### config.mk
export PLATFORM = ihp-sg13g2
export DESIGN_NAME = adder_pipe_sched
export DESIGN_NICKNAME = d
export VERILOG_FILES = /design/src/rtl/adder_sched_pkg.sv /design/src/rtl/rr_arbiter.sv /design/src/rtl/adder_pipe_sched.sv
export SDC_FILE = /design/constraint.sdc
export NUM_CORES = 1
export LEC_CHECK = 0
export BUFFER_PORTS_ARGS = -buffer_cell sg13g2_buf_2
export CORE_ASPECT_RATIO = 1.2
export CORE_MARGIN = 20
export CORE_UTILIZATION = 51
export DETAILED_ROUTE_END_ITERATION = 10
export PLACE_DENSITY = 0.93
export SLEW_MARGIN = 10
export SYNTH_ARGS = -nofsm -noshare
export SYNTH_HDL_FRONTEND = slang
export SYNTH_SLANG_ARGS = --single-unit
### constraint.sdc
create_clock -name clk -period 1.49 [get_ports clk]
set_clock_uncertainty 0.1 [all_clocks]
set_input_delay 0.298 -clock clk [delete_from_list [all_inputs] [get_ports clk]]
set_output_delay 0.298 -clock clk [all_outputs]
set_load 0.02 [all_outputs]
### src/rtl/adder_sched_pkg.sv
// -----------------------------------------------------------------------------
// adder_sched_pkg
// Shared constants and helpers for the round-robin scheduler that time-shares
// one 2-step pipelined adder (low half in step 1, high half + carry in step 2).
//   NUM_REQ  : number of requesters
//   DATA_W   : operand width (even), split at HALF_W
//   ID_W     : requester id width
//   PIPE_LAT : accept-to-response latency in cycles (depth of the tag pipe)
// -----------------------------------------------------------------------------
package adder_sched_pkg;

   localparam int NUM_REQ  = 4;
   localparam int DATA_W   = 8;
   localparam int HALF_W   = DATA_W / 2;
   localparam int ID_W     = $clog2(NUM_REQ);
   localparam int PIPE_LAT = 3;

   // One stage of the owner-tag pipe that travels alongside the adder.
   typedef struct packed {
      logic            vld;
      logic [ID_W-1:0] id;
   } tag_t;

   // Requester id to one-hot vector; ids outside 0..NUM_REQ-1 give all zeros.
   function automatic logic [NUM_REQ-1:0] id_to_onehot(input logic [ID_W-1:0] id);
      logic [NUM_REQ-1:0] oh;
      oh = {NUM_REQ{1'b0}};
      for (int i = 0; i < NUM_REQ; i++) begin
         oh[i] = (id == ID_W'(i));
      end
      return oh;
   endfunction

endpackage

### src/rtl/rr_arbiter.sv
// -----------------------------------------------------------------------------
// rr_arbiter
// Combinational round-robin arbiter: grants the first eligible requester at or
// after the pointer, searching cyclically.
//   eligible  in  NUM_REQ  requesters that may be granted this cycle
//   ptr       in  ID_W     round-robin start index
//   grant     out NUM_REQ  one-hot grant (0 when nothing is eligible)
//   grant_id  out ID_W     index of the granted requester (0 when none)
//   any_grant out 1        something was granted
// -----------------------------------------------------------------------------
module rr_arbiter
   import adder_sched_pkg::*;
(
   input  logic [NUM_REQ-1:0] eligible,
   input  logic [ID_W-1:0]    ptr,
   output logic [NUM_REQ-1:0] grant,
   output logic [ID_W-1:0]    grant_id,
   output logic               any_grant
);

   logic [2*NUM_REQ-1:0] dbl_s;
   logic [NUM_REQ-1:0]   rot_s;
   logic [ID_W:0]        idx_s;
   logic                 found_s;

   // Rotate the eligible mask so the pointer lands on bit 0, then take the
   // lowest set bit and map it back to an absolute index (mod NUM_REQ).
   always_comb begin
      dbl_s    = {eligible, eligible} >> ptr;
      rot_s    = dbl_s[NUM_REQ-1:0];
      found_s  = 1'b0;
      idx_s    = {(ID_W+1){1'b0}};
      grant_id = {ID_W{1'b0}};
      for (int j = 0; j < NUM_REQ; j++) begin
         if (!found_s && rot_s[j]) begin
            found_s = 1'b1;
            idx_s   = {1'b0, ptr} + (ID_W+1)'(j);
            if (idx_s >= (ID_W+1)'(NUM_REQ)) begin
               idx_s = idx_s - (ID_W+1)'(NUM_REQ);
            end else begin
               idx_s = idx_s;
            end
            grant_id = idx_s[ID_W-1:0];
         end else begin
            found_s = found_s;
         end
      end
      any_grant = found_s;
      if (found_s) begin
         grant = id_to_onehot(grant_id);
      end else begin
         grant = {NUM_REQ{1'b0}};
      end
   end

endmodule

### src/rtl/adder_pipe_sched.sv
// -----------------------------------------------------------------------------
// adder_pipe_sched
// Round-robin scheduler sharing one external 2-step pipelined adder among
// NUM_REQ requesters. One op may be accepted per cycle; the high halves of the
// operands are skewed by one cycle because the adder samples them one edge
// after the low halves. An owner tag rides a PIPE_LAT-deep pipe so each result
// is returned to the requester that issued it.
//   clk, rst_n        clock (rising edge), asynchronous active-low reset
//   req_en            per-requester enable mask
//   req_valid         per-requester op pending
//   req_a, req_b      packed operands, slice i = [i*DATA_W +: DATA_W]
//   req_cin           per-requester carry-in
//   req_ready         one-hot grant; op accepted when valid & ready
//   add_a/add_b/cin   registered operands to the adder
//   add_sum/add_cout  adder result, valid two cycles after issue
//   rsp_valid         one-hot single-cycle pulse per completed op
//   rsp_id/sum/cout   registered owner id and result (hold between responses)
// -----------------------------------------------------------------------------
module adder_pipe_sched
   import adder_sched_pkg::*;
(
   input  logic                      clk,
   input  logic                      rst_n,
   input  logic [NUM_REQ-1:0]        req_en,
   input  logic [NUM_REQ-1:0]        req_valid,
   input  logic [NUM_REQ*DATA_W-1:0] req_a,
   input  logic [NUM_REQ*DATA_W-1:0] req_b,
   input  logic [NUM_REQ-1:0]        req_cin,
   output logic [NUM_REQ-1:0]        req_ready,
   output logic [DATA_W-1:0]         add_a,
   output logic [DATA_W-1:0]         add_b,
   output logic                      add_cin,
   input  logic [DATA_W-1:0]         add_sum,
   input  logic                      add_cout,
   output logic [NUM_REQ-1:0]        rsp_valid,
   output logic [ID_W-1:0]           rsp_id,
   output logic [DATA_W-1:0]         rsp_sum,
   output logic                      rsp_cout
);

   logic [NUM_REQ-1:0] eligible_s;
   logic [NUM_REQ-1:0] grant_s;
   logic [ID_W-1:0]    grant_id_s;
   logic               any_grant_s;
   logic               accept_s;
   logic [DATA_W-1:0]  sel_a_s;
   logic [DATA_W-1:0]  sel_b_s;
   logic               sel_cin_s;

   logic [ID_W-1:0]    ptr_r;
   logic [DATA_W-1:0]  add_a_r;
   logic [DATA_W-1:0]  add_b_r;
   logic               add_cin_r;
   logic [HALF_W-1:0]  hi_a_r;
   logic [HALF_W-1:0]  hi_b_r;
   tag_t               tag_r [PIPE_LAT];
   logic [NUM_REQ-1:0] rsp_valid_r;
   logic [ID_W-1:0]    rsp_id_r;
   logic [DATA_W-1:0]  rsp_sum_r;
   logic               rsp_cout_r;

   assign eligible_s = req_valid & req_en;

   rr_arbiter u_arb (
      .eligible  (eligible_s),
      .ptr       (ptr_r),
      .grant     (grant_s),
      .grant_id  (grant_id_s),
      .any_grant (any_grant_s)
   );

   // The grant is masked while reset is held so no requester believes an op
   // was taken when the flops cannot capture it.
   assign req_ready = grant_s & {NUM_REQ{rst_n}};
   assign accept_s  = any_grant_s;

   // Select the granted requester's operands with a one-hot AND-OR mux.
   always_comb begin
      sel_a_s   = {DATA_W{1'b0}};
      sel_b_s   = {DATA_W{1'b0}};
      sel_cin_s = 1'b0;
      for (int i = 0; i < NUM_REQ; i++) begin
         sel_a_s   = sel_a_s | (req_a[i*DATA_W +: DATA_W] & {DATA_W{grant_s[i]}});
         sel_b_s   = sel_b_s | (req_b[i*DATA_W +: DATA_W] & {DATA_W{grant_s[i]}});
         sel_cin_s = sel_cin_s | (req_cin[i] & grant_s[i]);
      end
   end

   // Round-robin pointer: moves just past the accepted requester, wrapping to 0.
   always_ff @(posedge clk or negedge rst_n) begin
      if (!rst_n) begin
         ptr_r <= {ID_W{1'b0}};
      end else if (accept_s) begin
         if (grant_id_s == ID_W'(NUM_REQ-1)) begin
            ptr_r <= {ID_W{1'b0}};
         end else begin
            ptr_r <= grant_id_s + ID_W'(1);
         end
      end else begin
         ptr_r <= ptr_r;
      end
   end

   // Issue registers: low halves and carry go out immediately; high halves wait
   // one cycle in the skew regs. The upper add_a/add_b fields load from the
   // skew regs on every edge, so a bubble only zeroes the new low fields and
   // never touches the high half of the op issued the cycle before.
   always_ff @(posedge clk or negedge rst_n) begin
      if (!rst_n) begin
         add_a_r   <= {DATA_W{1'b0}};
         add_b_r   <= {DATA_W{1'b0}};
         add_cin_r <= 1'b0;
         hi_a_r    <= {HALF_W{1'b0}};
         hi_b_r    <= {HALF_W{1'b0}};
      end else begin
         add_a_r[DATA_W-1:HALF_W] <= hi_a_r;
         add_b_r[DATA_W-1:HALF_W] <= hi_b_r;
         if (accept_s) begin
            add_a_r[HALF_W-1:0] <= sel_a_s[HALF_W-1:0];
            add_b_r[HALF_W-1:0] <= sel_b_s[HALF_W-1:0];
            add_cin_r           <= sel_cin_s;
            hi_a_r              <= sel_a_s[DATA_W-1:HALF_W];
            hi_b_r              <= sel_b_s[DATA_W-1:HALF_W];
         end else begin
            add_a_r[HALF_W-1:0] <= {HALF_W{1'b0}};
            add_b_r[HALF_W-1:0] <= {HALF_W{1'b0}};
            add_cin_r           <= 1'b0;
            hi_a_r              <= {HALF_W{1'b0}};
            hi_b_r              <= {HALF_W{1'b0}};
         end
      end
   end

   // Owner-tag pipe: stage 0 records the accept, later stages follow the adder.
   always_ff @(posedge clk or negedge rst_n) begin
      if (!rst_n) begin
         for (int k = 0; k < PIPE_LAT; k++) begin
            tag_r[k] <= '{vld: 1'b0, id: {ID_W{1'b0}}};
         end
      end else begin
         tag_r[0] <= '{vld: accept_s, id: grant_id_s};
         for (int k = 1; k < PIPE_LAT; k++) begin
            tag_r[k] <= tag_r[k-1];
         end
      end
   end

   // Response registers: capture the adder result when the tag in the last
   // stage is valid; data holds between responses, the valid pulse does not.
   always_ff @(posedge clk or negedge rst_n) begin
      if (!rst_n) begin
         rsp_valid_r <= {NUM_REQ{1'b0}};
         rsp_id_r    <= {ID_W{1'b0}};
         rsp_sum_r   <= {DATA_W{1'b0}};
         rsp_cout_r  <= 1'b0;
      end else if (tag_r[PIPE_LAT-1].vld) begin
         rsp_valid_r <= id_to_onehot(tag_r[PIPE_LAT-1].id);
         rsp_id_r    <= tag_r[PIPE_LAT-1].id;
         rsp_sum_r   <= add_sum;
         rsp_cout_r  <= add_cout;
      end else begin
         rsp_valid_r <= {NUM_REQ{1'b0}};
         rsp_id_r    <= rsp_id_r;
         rsp_sum_r   <= rsp_sum_r;
         rsp_cout_r  <= rsp_cout_r;
      end
   end

   assign add_a     = add_a_r;
   assign add_b     = add_b_r;
   assign add_cin   = add_cin_r;
   assign rsp_valid = rsp_valid_r;
   assign rsp_id    = rsp_id_r;
   assign rsp_sum   = rsp_sum_r;
   assign rsp_cout  = rsp_cout_r;

endmodule

Word level (Yosys, flattened, before mapping)
Index checks and enable logic that the tools add are counted.
- flip-flop bits (word level): 51
- latch bits: 0
- memory bits (writable): 0
- memory bits (read-only): 0
- input port bits: 87
- output and inout bits: 36
- logic and storage cells: 86
- memories: 0
- add/subtract/negate cells: 8
- $mul: 0
- divide/modulo/power cells: 0
- magnitude comparators: 4
- equal/unequal tests: 6
- shift operators: 1
- multiplexer cells: 20
- bitwise logic cells: 23
- reductions and logical operators: 8
- operator list (operator ; count):
    8-bit AND ; 8
    8-bit OR ; 6
    4-bit 2-to-1 mux ; 6
    2-bit 2-to-1 mux ; 9
    3-bit >= comparator, second input constant ; 3
    4-bit AND ; 2
    2-bit == test, second input constant ; 4
    8-bit by 2-bit >> shifter with 4-bit output ; 1
    2-bit by 1-bit subtractor with 2-bit output, second input constant ; 4
    2-bit by 2-bit adder with 3-bit output, second input constant ; 2
    1-bit 2-to-1 mux ; 5
    1-bit AND ; 4
    2-bit by 1-bit == test with 1-bit output, second input constant ; 2
    2-bit logical NOT ; 2
    2-bit by 1-bit adder with 3-bit output, second input constant ; 1
    2-bit by 3-bit >= comparator with 1-bit output, second input constant ; 1
    1-bit logical AND ; 3
    1-bit logical NOT ; 3
    1-bit OR ; 3
    2-bit by 1-bit adder with 2-bit output, second input constant ; 1

Depth between registers and ports, before layout
Gate-level depths: netlist of the first run.
- word-level depth: 19
- depth in mapped cells: 7
- gate-level depth less buffers: 4

Cells and area by module
A second synthesis of the first run with hierarchy kept.
- cells, all modules: 177
- area total of the unflattened synthesis: 3997.7 um^2
- modules (own cells, without submodules) (module ; times used ; cells an instance ; area each (um^2) ; seq. area each (um^2)):
    adder_pipe_sched ; 1 ; 144 ; 3687.4 ; 2498.4
    rr_arbiter ; 1 ; 33 ; 310.3 ; 0.0

Least setup slack after synthesis of the first run
No wires, ideal clock.
- path kind: input port to output port
- start point: input port req_en[3]
- end point: output port req_ready[2]
- arrival: 0.990 ns
- data required time: 1.092 ns
- path slack: 0.102 ns
- cell stages on the path: 6
- buffers on the path: 2
- cell sequence: a22oi_1 a21o_1 buf_4 buf_8 a22oi_1 nor3_1
- cells in the longest elaborated chain, start to end: 15
- elaborated cells on any way between the ends: 19
- those cells by class: eq/ne: 1; shift: 1; mux: 9; bitwise: 2; reduce/logical: 6
- ends and longest elaborated chain (item ; RTL line ; text):
    start, declared ; adder_pipe_sched.sv:24 ; input logic [NUM_REQ-1:0] req_en,
    4-bit AND * ; adder_pipe_sched.sv:62 ; assign eligible_s = req_valid & req_en;
    8-bit by 2-bit >> shifter with 4-bit output * ; rr_arbiter.sv:29 ; dbl_s = {eligible, eligible} >> ptr;
    1-bit 2-to-1 mux ; rr_arbiter.sv:35 ; if (!found_s && rot_s[j]) begin
    1-bit logical NOT ; rr_arbiter.sv:35 ;
    1-bit logical AND ; rr_arbiter.sv:35 ;
    1-bit 2-to-1 mux ; rr_arbiter.sv:35 ;
    1-bit logical NOT ; rr_arbiter.sv:35 ;
    1-bit logical AND ; rr_arbiter.sv:35 ;
    1-bit 2-to-1 mux ; rr_arbiter.sv:35 ;
    1-bit logical NOT ; rr_arbiter.sv:35 ;
    1-bit logical AND ; rr_arbiter.sv:35 ;
    2-bit 2-to-1 mux ; rr_arbiter.sv:35 ;
    2-bit == test ; adder_sched_pkg.sv:29 ; oh[i] = (id == ID_W'(i));
    4-bit 2-to-1 mux * ; rr_arbiter.sv:49 ; if (found_s) begin
    4-bit AND * ; adder_pipe_sched.sv:74 ; assign req_ready = grant_s & {NUM_REQ{rst_n}};
    end, declared ; adder_pipe_sched.sv:29 ; output logic [NUM_REQ-1:0] req_ready,
Every way passes the cells marked *; elsewhere a longest branch is shown, timed or not.

Final worst setup path of the first run
- start point: register ptr_r[1]
- end point: output port req_ready[1]
- cells in the longest elaborated chain, start to end: 14
- elaborated cells on any way between the ends: 33
- those cells by class: add/sub: 7; order compare: 4; eq/ne: 1; shift: 1; mux: 13; bitwise: 1; reduce/logical: 6
- ends and longest elaborated chain (item ; RTL line ; text):
    start, declared ; adder_pipe_sched.sv:50 ; logic [ID_W-1:0] ptr_r;
    start signal, assigned ; adder_pipe_sched.sv:92 ; ptr_r <= {ID_W{1'b0}};
    start signal, assigned ; adder_pipe_sched.sv:95 ; ptr_r <= {ID_W{1'b0}};
    start signal, assigned ; adder_pipe_sched.sv:97 ; ptr_r <= grant_id_s + ID_W'(1);
    branches (longest 12 deep; another with 2-bit by 1-bit adder with 3-bit output) ; -- ;
    4-bit 2-to-1 mux * ; rr_arbiter.sv:49 ;
    4-bit AND * ; adder_pipe_sched.sv:74 ;
Mark *: on every way between the ends.

==> results.yml, run 1 <==
run_status:
  status: "complete, no violations"
pwr:
  ir_worst_vdd_v: 0.0145
  p_leak_nw: 269
  internal-power_mw: 2.90
  swShare_pct: 25.8
  p_switching_mw: 1.01
  share_comb_of_total_power_pct: 27.3
  power_frac_seq_pct: 59.7
  clkPwrFrac_pct: 12.9
  finalPower_mw: 3.92
  power.density_nw_per_um2: 589
placement:
  gp_congestion: 0.532
  dpl_worst_slack_ns: 0.0581
  dpl_cell_area_sq_um: 6490
  dp.cells: 467
  dp_hpwl_microns: 11100
  io_buffers: 122
timing:
  worst_slack_ns: 0.0786
  relSlewSlack_pct: 91.4
  worstMarginPinSlew_ns: 0.215
  fmax_ghz: 0.709
  tns_ns: 0
  setup_viol: 0
  slew_violations: 0
  min_period_ns: 1.41
  rsz0062_at_grt: "no"
  fin_crit_sh_pct: 94.7
  final_hold_viol_count: 0
  drv_fanout: 0
cells_and_area:
  drive_above_1_share_pct: 27.9
  nFillCells: 520
  stdcell_count: 481
  regArea_sq_um: 2500
  nets: 565
  syn2layout_area_growth_pct: 21.1
  antennaDiodeCount: 0
  postLayoutCellArea_sq_um: 6650
  multi_input_area_sq_um: 2330
global_route:
  grt_pass1_vias: 2916
  grt_pass1_wl_microns: 19600
  grt_max_degree: 9
  grtUsageTotal_pct: 8.62
  antenna_found_initial: 0
  grt_remaining_overflow: 0
routing:
  antenna_left: 0
  first_iter_violations: 236
  wire_per_inst_microns: 27.0
  wl_microns: 13000
  num_vias: 3087
  drc: 0
  wl_metal3_microns: 5060
  via_per_inst: 6.42
  dr.max_layer_used: "Metal4"
  metal4WireLength_microns: 917
  drt-metal2-wl_microns: 7030
  drt_first_pass_iters: 4
die:
  ios: 123
  die_height_microns: 154
  nWellTaps: 0
  die_area_sq_um: 20700
  design.core.area_sq_um: 10300
  start_util_pct: 53.2
  fp.dieW_microns: 135
  row_count: 29
logic_synthesis:
  synth_area_sq_um: 5490
  synthTopCellsByCount: "51 x dfrbpq_1, 51 x nand4_1, 41 x a22oi_1"
  yosysTopAreaCellShare_pct: 45.5
  ys_warn_count: 1
  synth_nets: 411
  synthFlopType: "dfrbpq_1"
  yosysSeqAreaShare_pct: 45.5
  synth_area_leaders: "dfrbpq_1 46%, nand4_1 10%, and3_1 8.3%, a22oi_1 8.1%, nor3_1 6.0%"
  syn_inst: 324
  yosysTopAreaCell: "dfrbpq_1"
  syn_avg_cell_area_sq_um: 16.9
  netlist-cell-type-count: 24
  synth_seq_cells: 51
critical_path:
  crit_type: "flip-flop to output pin"
  r2r_setup_slack_ns: 0.29
  worstReg2RegEnd: "add_a[2]$_DFF_PN0_"
  reg2regPathDepth: 5
  critPathLaunch: "ptr_r[1]$_DFFE_PN0P_"
  worstPathMaxFanout: 8
  arrival_ns: 1.01
  r2r_start: "ptr_r[1]$_DFFE_PN0P_"
  crit_required_ns: 1.09
  cp-end-kind: "output pin"
  cp-start-kind: "flip-flop"
clock_network:
  cts_buffers: 9
  clk_path_buf_depth: 2
  cts_resized: 0
  htree_levels: 3
  cts-root-buf: "buf_4"
  clkTransAtPathRegs_ns: 0.05
  cts_hold_buf: 0
  clock_latency_ns: 0.23
  cts_num_sinks: 51
  cts_setup_buffers: 0
  cts_tree: "built"
min_path:
  whs_endpoint: "add_b[4]$_DFF_PN0_"
  hold_depth: 0
  worst_hold_path_type: "flip-flop to flip-flop"
  min_from: "hi_b_r[0]$_DFF_PN0_"
flow_run:
  drv_cap: 0
==> per-stage QoR <==
step	util [%]	hold WS, ns
finish	64.5	0.0936
CTS	64.5	0.0957
global placement	62.9	0.0837
detailed placement	62.9	0.0842
global route	64.5	0.0968
floorplan	-	0.0836
==> state kept, by name, summed over array words and instances, names as in the netlist, 2 cells and up <==
| name | count |
|---|---|
| add_a | 8 |
| add_b | 8 |
| hi_a_r | 4 |
| hi_b_r | 4 |
| ptr_r | 2 |
| rsp_id | 2 |
| rsp_sum | 8 |
| rsp_valid | 4 |
| tag_r | 9 |
==> logic make-up (layout without fill, tap and decap cells) <==
kind of cell / Yosys count / count (layout) / share of synthesized area, %
buf+inv: 60 / 217 / 12.0
mux: 10 / 10 / 3.31
compound gates: 53 / 53 / 10.4
flops: 51 / 51 / 45.5
simple gates: 150 / 150 / 28.7
==> worst max-delay path by stage <==
stage          slack (ns)  cells after the start                 end
5_1_grt             0.004                      4        req_ready[3]
3_3_place_gp         0.14                      5        req_ready[3]
3_5_place_dp         0.06                      8  add_b[0]$_DFF_PN0_
6_report             0.08                      4        req_ready[1]
4_1_cts              0.01                      4        req_ready[3]
2_1_floorplan        0.10                      6        req_ready[2]
==> critical path, cell delays in order (launching register included) <==
cell      delay, ns
dfrbpq_2       0.23
nand3_1        0.15
a21o_1         0.20
and4_1         0.11
buf_2          0.10
==> per-layer routing <==
metal | GRT usage (%) | vias to the layer above
Metal3 | 11.3 | 148
Metal1 | - | 1574
Metal2 | 24.4 | 1365
Metal4 | 0.293 | 0
Metal5 | 0 | -
==> power by group through the flow <==
stage | logic [mW] | registers, mW | clock network, mW
6_report | 1.07 | 2.34 | 0.506
5_1_grt | 1.18 | 2.35 | 0.567
4_1_cts | 1.07 | 2.34 | 0.524
3_5_place_dp | 1.07 | 2.36 | 0
3_3_place_gp | 1.03 | 2.35 | 0
2_1_floorplan | 0.718 | 2.44 | 0
==> layout by cell type, fill, tap and decap left out, types with 2 or more instances in the layout <==
master    Yosys  layout
a21o_1        5       5
nor2b_1       2       2
a22oi_1      41      41
nor2_1        3       3
nand3_1       2       2
dfrbpq_1     51      50
buf_4        12       9
buf_2        10     124
and4_1        2       2
mux2_1       10      10
and2_1        5       5
buf_1        10      58
and3_1       36      36
inv_1        21      26
nand4_1      51      51
nand2_1       9       9
nor3_1       36      36
nand2b_1      2       2
o21ai_1       6       6
==> final cells by class <==
| cell class | count | share of cell area [%] |
|---|---|---|
| clock buffers | 9 | 1.96 |
| clock inverters | 5 | 0.409 |
| inverters | 21 | 1.72 |
| multi-input cells | 213 | 35.1 |
| flip-flops and latches | 51 | 37.6 |
| repair buffers | 182 | 23.2 |
Power figures use the tool's default switching activity.
==> run 2, diff against run 1 <==
- REMOVE_ABC_BUFFERS: not set -> 1
- TNS_END_PERCENT: not set -> 100
==> run 2 against run 1 <==
Clock power grew 4%. Non-clock buffer count grew 15. Sequential cell count is the same. Worst setup slack gained 0.0036 ns. Combinational power grew 11%. Total power grew 3.5%. Critical path depth grew 1. Clock-buffer cell count is the same. Largest cell class unchanged.
==> results.yml, run 2 (synthesis results as in run 1) <==
run_status:
  status: "complete, no violations"
critical_path:
  cp_slowest_cell: "dfrbpq_2"
  path_cells: "buf_2 > a21o_2 > a22oi_1 > nor3_1 > buf_2"
  cpPeakStageDelay_ns: 0.22
  critPathLaunch: "ptr_r[1]$_DFFE_PN0P_"
  r2r_start: "ptr_r[1]$_DFFE_PN0P_"
  crit_type: "flip-flop to output pin"
  arrival_ns: 1.01
  cp-end-kind: "output pin"
  crit_required_ns: 1.09
  worstPathMaxFanout: 6
  cpMostUsedCell: "buf_2"
  cp-start-kind: "flip-flop"
cells_and_area:
  nets: 580
  nFillCells: 522
  antennaDiodeCount: 0
  final_common_cell: "buf_2"
  final_cell_mix: "130 x buf_2, 67 x buf_1, 51 x nand4_1"
  multi_input_area_sq_um: 2340
  stdcell_count: 496
  fin_util_pct: 65.7
  syn2layout_area_growth_pct: 23.4
  postLayoutCellArea_sq_um: 6770
  regArea_sq_um: 2500
  drive_above_1_share_pct: 28.8
  top_register: "tag_r"
  largest_reg_flops: 9
placement:
  gp_congestion: 0.559
  dpl_worst_slack_ns: 0.0332
  dp_hpwl_microns: 12100
  dp.cells: 476
  io_buffers: 122
  dpl_cell_area_sq_um: 6560
timing:
  fmax_ghz: 0.710
  drv_fanout: 0
  final_hold_viol_count: 0
  fin_crit_sh_pct: 94.5
  worstMarginPinSlew_ns: 0.229
  tns_ns: 0
  setup_viol: 0
  min_period_ns: 1.41
  worst_slack_ns: 0.0822
  slew_violations: 0
  holdWs_ns: 0.101
  relSlewSlack_pct: 90.9
min_path:
  worst_hold_path_type: "flip-flop to flip-flop"
  min_from: "tag_r[3]$_DFF_PN0_"
die:
  nWellTaps: 0
  die_area_sq_um: 20700
  fp.dieW_microns: 135
  design.core.area_sq_um: 10300
  ios: 123
  row_count: 29
  start_util_pct: 53.2
  die_height_microns: 154
pwr:
  swShare_pct: 27.3
  ir_worst_vdd_v: 0.00704
  power.density_nw_per_um2: 598
  p_leak_nw: 261
  share_comb_of_total_power_pct: 29.4
  finalPower_mw: 4.05
  power_frac_seq_pct: 57.6
  clkPwrFrac_pct: 13.0
  p_switching_mw: 1.11
  internal-power_mw: 2.95
clock_network:
  htree_levels: 3
  clock_latency_ns: 0.23
  cts_tree: "built"
  clkTransAtPathRegs_ns: 0.05
  cts-root-buf: "buf_4"
  cts_buffers: 9
  clk_path_buf_depth: 2
  cts_hold_buf: 0
  cts_num_sinks: 51
routing:
  wl_metal3_microns: 6250
  via_per_inst: 6.72
  first_iter_violations: 282
  num_vias: 3334
  antenna_left: 0
  drc: 0
  wire_per_inst_microns: 29.9
  wl_microns: 14800
  drt_first_pass_iters: 4
  metal4WireLength_microns: 1160
  drt-metal2-wl_microns: 7420
global_route:
  grt_pass1_vias: 3099
  grt_pass1_wl_microns: 21900
  grt_remaining_overflow: 0
  grtUsageTotal_pct: 9.54
  grt_max_degree: 9
  antenna_found_initial: 0
flow_run:
  drv_cap: 0
-- run 2: power by group through the flow --
stage,Combinational [mW],Clock [mW],Sequential (mW)
after floorplan,0.418,0,2.49
after global placement,1.09,0,2.35
after detailed placement,1.13,0,2.36
after CTS,1.14,0.531,2.34
after global routing,1.27,0.585,2.35
final,1.19,0.525,2.34
-- run 2: layer usage --
metal	part of all wire (%)	track usage (%)	up-vias
Metal1	-	-	1599
Metal2	50	25.4	1518
Metal3	42	13.7	217
Metal4	7.8	0.450	0
Metal5	0	0	-
-- run 2: what timing repair did --
item / in CTS / in global routing
endpoints found under the setup margin: 3 / 3
hold endpoints to repair: 0 / 0
pin swaps: 0 / 2
gates resized for setup: 3 / 3
setup buffers: 0 / 6
-- run 2: worst max-delay path: cells and delay by family (launching register included) --
kind / cells / cell delay [ns]
AND/OR/NAND/NOR: 1 / 0.10
flip-flops: 1 / 0.22
buffers and inverters: 2 / 0.24
AO/OA/AOI/OAI: 2 / 0.22
-- run 2: final timing paths --
kind,end,slack (ns),cells after the start
max,req_ready[2],0.08,5
min in group asynchronous,add_b[2]$_DFF_PN0_,0.33,2
max in group asynchronous,tag_r[3]$_DFF_PN0_,0.56,3
max reg2reg,hi_a_r[3]$_DFF_PN0_,0.21,6
min reg2reg,tag_r[0]$_DFF_PN0_,0.10,0
min,tag_r[0]$_DFF_PN0_,0.10,0
-- run 2: layout make-up --
| cell class | count | share of cell area, % |
|---|---|---|
| clock inverters | 5 | 0.402 |
| flip-flops and latches | 51 | 36.9 |
| repair buffers | 197 | 24.6 |
| clock buffers | 9 | 1.93 |
| inverters | 21 | 1.69 |
| multi-input cells | 213 | 34.5 |
==> run 3, diff against run 2 <==
- ABC_AREA: not set -> 1
- CORE_UTILIZATION: 51 -> 49
- MAX_ROUTING_LAYER: not set -> Metal4
==> run 3 against run 2 <==
The run now ends with setup timing unresolved. Core utilization increased by 14 points. Die area fell by 8.0%. Synthesized area decreased by 15%. Worst setup slack got worse by 0.44 ns. Worst hold slack worse by 0.0049 ns. First-iteration DRC count is 40% lower. Fmax fell by 24%. Critical path depth rose by 6. Via count decreased by 14%. Register-to-register slack worse by 0.51 ns. Cell count up 0.20%. Sequential cell count stayed put. Critical path type unchanged. Critical endpoint is now req_ready[0].
==> results.yml, run 3 <==
run_status:
  status: "finished, violations left"
  violations: "setup timing"
cells_and_area:
  drive_above_1_share_pct: 52.7
  nets: 581
  final_cell_mix: "133 x buf_2, 50 x dfrbpq_1, 45 x inv_1, 45 x buf_1, 34 x nor3_2"
  largest_reg_flops: 9
  fin_util_pct: 79.5
  final_common_cell: "buf_2"
  syn2layout_area_growth_pct: 53.4
  top_register: "tag_r"
  antennaDiodeCount: 0
  nFillCells: 319
logic_synthesis:
  syn_avg_cell_area_sq_um: 16.0
  synth_area_leaders: "dfrbpq_1 53%, nor2_1 6.2%, nand2_1 6.0%, nor3_1 5.4%, nor2b_1 4.8%"
  synthFlopType: "dfrbpq_1"
  synth_most_common_cell: "dfrbpq_1"
  syn_inst: 293
  yosysTopAreaCell: "dfrbpq_1"
  synth_area_sq_um: 4690
  netlist-cell-type-count: 20
  ys_warn_count: 1
  synthTopCellsByCount: "51 x dfrbpq_1, 41 x inv_1, 40 x nor2_1"
  synth_seq_cells: 51
  yosysTopAreaCellShare_pct: 53.2
  yosysSeqAreaShare_pct: 53.2
timing:
  drv_fanout: 0
  fmax_ghz: 0.541
  rsz0062_at_grt: "yes"
  slew_violations: 0
  tns_ns: -5.81
  relSlewSlack_pct: 89.7
  min_period_ns: 1.85
  worst_slack_ns: -0.357
  worstMarginPinSlew_ns: 0.259
  final_hold_viol_count: 0
  setup_viol: 24
  fin_crit_sh_pct: 124
  holdWs_ns: 0.0956
flow_run:
  drv_cap: 0
die:
  nWellTaps: 0
  row_count: 27
  die_area_sq_um: 19000
  start_util_pct: 51.8
  ios: 123
  design.core.area_sq_um: 9060
  die_height_microns: 147
  fp.dieW_microns: 129
global_route:
  grt_remaining_overflow: 0
  grt_pass1_vias: 2745
  grtUsageTotal_pct: 13.2
  antenna_found_initial: 0
  grt_pass1_wl_microns: 19600
  grt_max_degree: 9
critical_path:
  cp-start-kind: "flip-flop"
  crit_required_ns: 1.09
  worstPathMaxFanout: 6
  worstReg2RegEnd: "tag_r[6]$_DFF_PN0_"
  r2r_setup_slack_ns: -0.30
  cp-end-kind: "output pin"
  arrival_ns: 1.45
  crit_type: "flip-flop to output pin"
  r2r_start: "ptr_r[0]$_DFFE_PN0P_"
  reg2regPathDepth: 18
clock_network:
  cts_buffers: 9
  clk_path_buf_depth: 2
  cts_num_sinks: 51
  htree_levels: 3
  cts_hold_buf: 0
  clkTransAtPathRegs_ns: 0.05
  cts_tree: "built"
  clock_latency_ns: 0.24
  cts-root-buf: "buf_4"
routing:
  antenna_left: 0
  via_per_inst: 5.79
  num_vias: 2880
  first_iter_violations: 169
  drt_first_pass_iters: 5
  wl_microns: 14100
  wire_per_inst_microns: 28.4
  drc: 0
placement:
  dp_hpwl_microns: 9170
  io_buffers: 122
  gp_congestion: 0.783
min_path:
  hold_depth: 0
  worst_hold_path_type: "flip-flop to flip-flop"
  min_from: "tag_r[4]$_DFF_PN0_"
  whs_endpoint: "tag_r[1]$_DFF_PN0_"
[run 3: changes by cell type in the layout (fill, tap and decap cells not counted), sizes merged, moves of 2 or more]
cell | before | now
nor2 | 3 | 41
nor2b | 2 | 36
a22oi | 41 | 0
nand3 | 2 | 11
and4 | 2 | 0
o21ai | 6 | 3
inv | 26 | 47
and3 | 36 | 0
nand2 | 9 | 52
and2 | 5 | 0
buf | 206 | 209
a21o | 5 | 0
nand4 | 51 | 0
[run 3: cell type report]
class / instances / area [sq um] / share of cell area [%]
clock buffers: 9 / 131 / 1.81
inverters: 42 / 236 / 3.28
clock inverters: 5 / 27.2 / 0.378
repair buffers: 200 / 2200 / 30.5
flip-flops and latches: 51 / 2500 / 34.7
multi-input cells: 190 / 2110 / 29.3
[run 3: logic make-up after synthesis]
| family | synth area share, % |
|---|---|
| compound gates | 0.580 |
| xor+xnor | 0.309 |
| buf+inv | 8.50 |
| flops | 53.2 |
| mux | 3.48 |
| simple gates | 33.9 |
[run 3: worst max-delay path by stage]
| stage | start | to | slack, ns | cells after the start |
|---|---|---|---|---|
| after floorplan | req_en[1] | req_ready[3] | -0.41 | 11 |
| after global placement | req_en[3] | req_ready[1] | -0.07 | 13 |
| after detailed placement | req_en[2] | req_ready[1] | -0.14 | 13 |
| after CTS | ptr_r[0]$_DFFE_PN0P_ | req_ready[1] | -0.22 | 11 |
| after global routing | ptr_r[0]$_DFFE_PN0P_ | req_ready[1] | -0.51 | 11 |
| final | ptr_r[0]$_DFFE_PN0P_ | req_ready[0] | -0.36 | 11 |
[run 3: metal layers]
metal	wire, microns	GRT usage [%]	part of all wire [%]
Metal2	7230	24.2	51
Metal4	1160	0.915	8.2
Metal3	5720	14.2	41
Metal5	0	-	0
[run 3: through the flow]
| stage | setup slack (ns) | instances | area, sq um |
|---|---|---|---|
| after floorplan | -0.410 | 283 | 4530 |
| after global placement | -0.0741 | 453 | 6130 |
| after detailed placement | -0.136 | 453 | 6130 |
| after CTS | -0.217 | 495 | 6950 |
| after global routing | -0.508 | 497 | 7200 |
| final | -0.357 | 497 | 7200 |
[run 3: repair_timing]
item / in CTS / in global routing
setup buffers: 33 / 12
resized for setup: 66 / 46
pin swaps: 28 / 24
hold endpoints to repair: 0 / 0
endpoints found under the setup margin: 21 / 25
gates cloned: 0 / 0
[run 3: worst max-delay path, stage by stage (launching register included)]
cell and delay [ns]:
dfrbpq_2 0.23, nand3_1 0.16, buf_1 0.11, nand3_1 0.05, nand2_2 0.07, nand2_1 0.05
nand3_1 0.09, nand2_2 0.08, buf_1 0.08, nand2_2 0.07, nor3_2 0.08, buf_2 0.13
Power of run 3 is left out: the tool's default activity adds up to more than one toggle a clock period on the data nets, which glitch-free logic cannot reach.
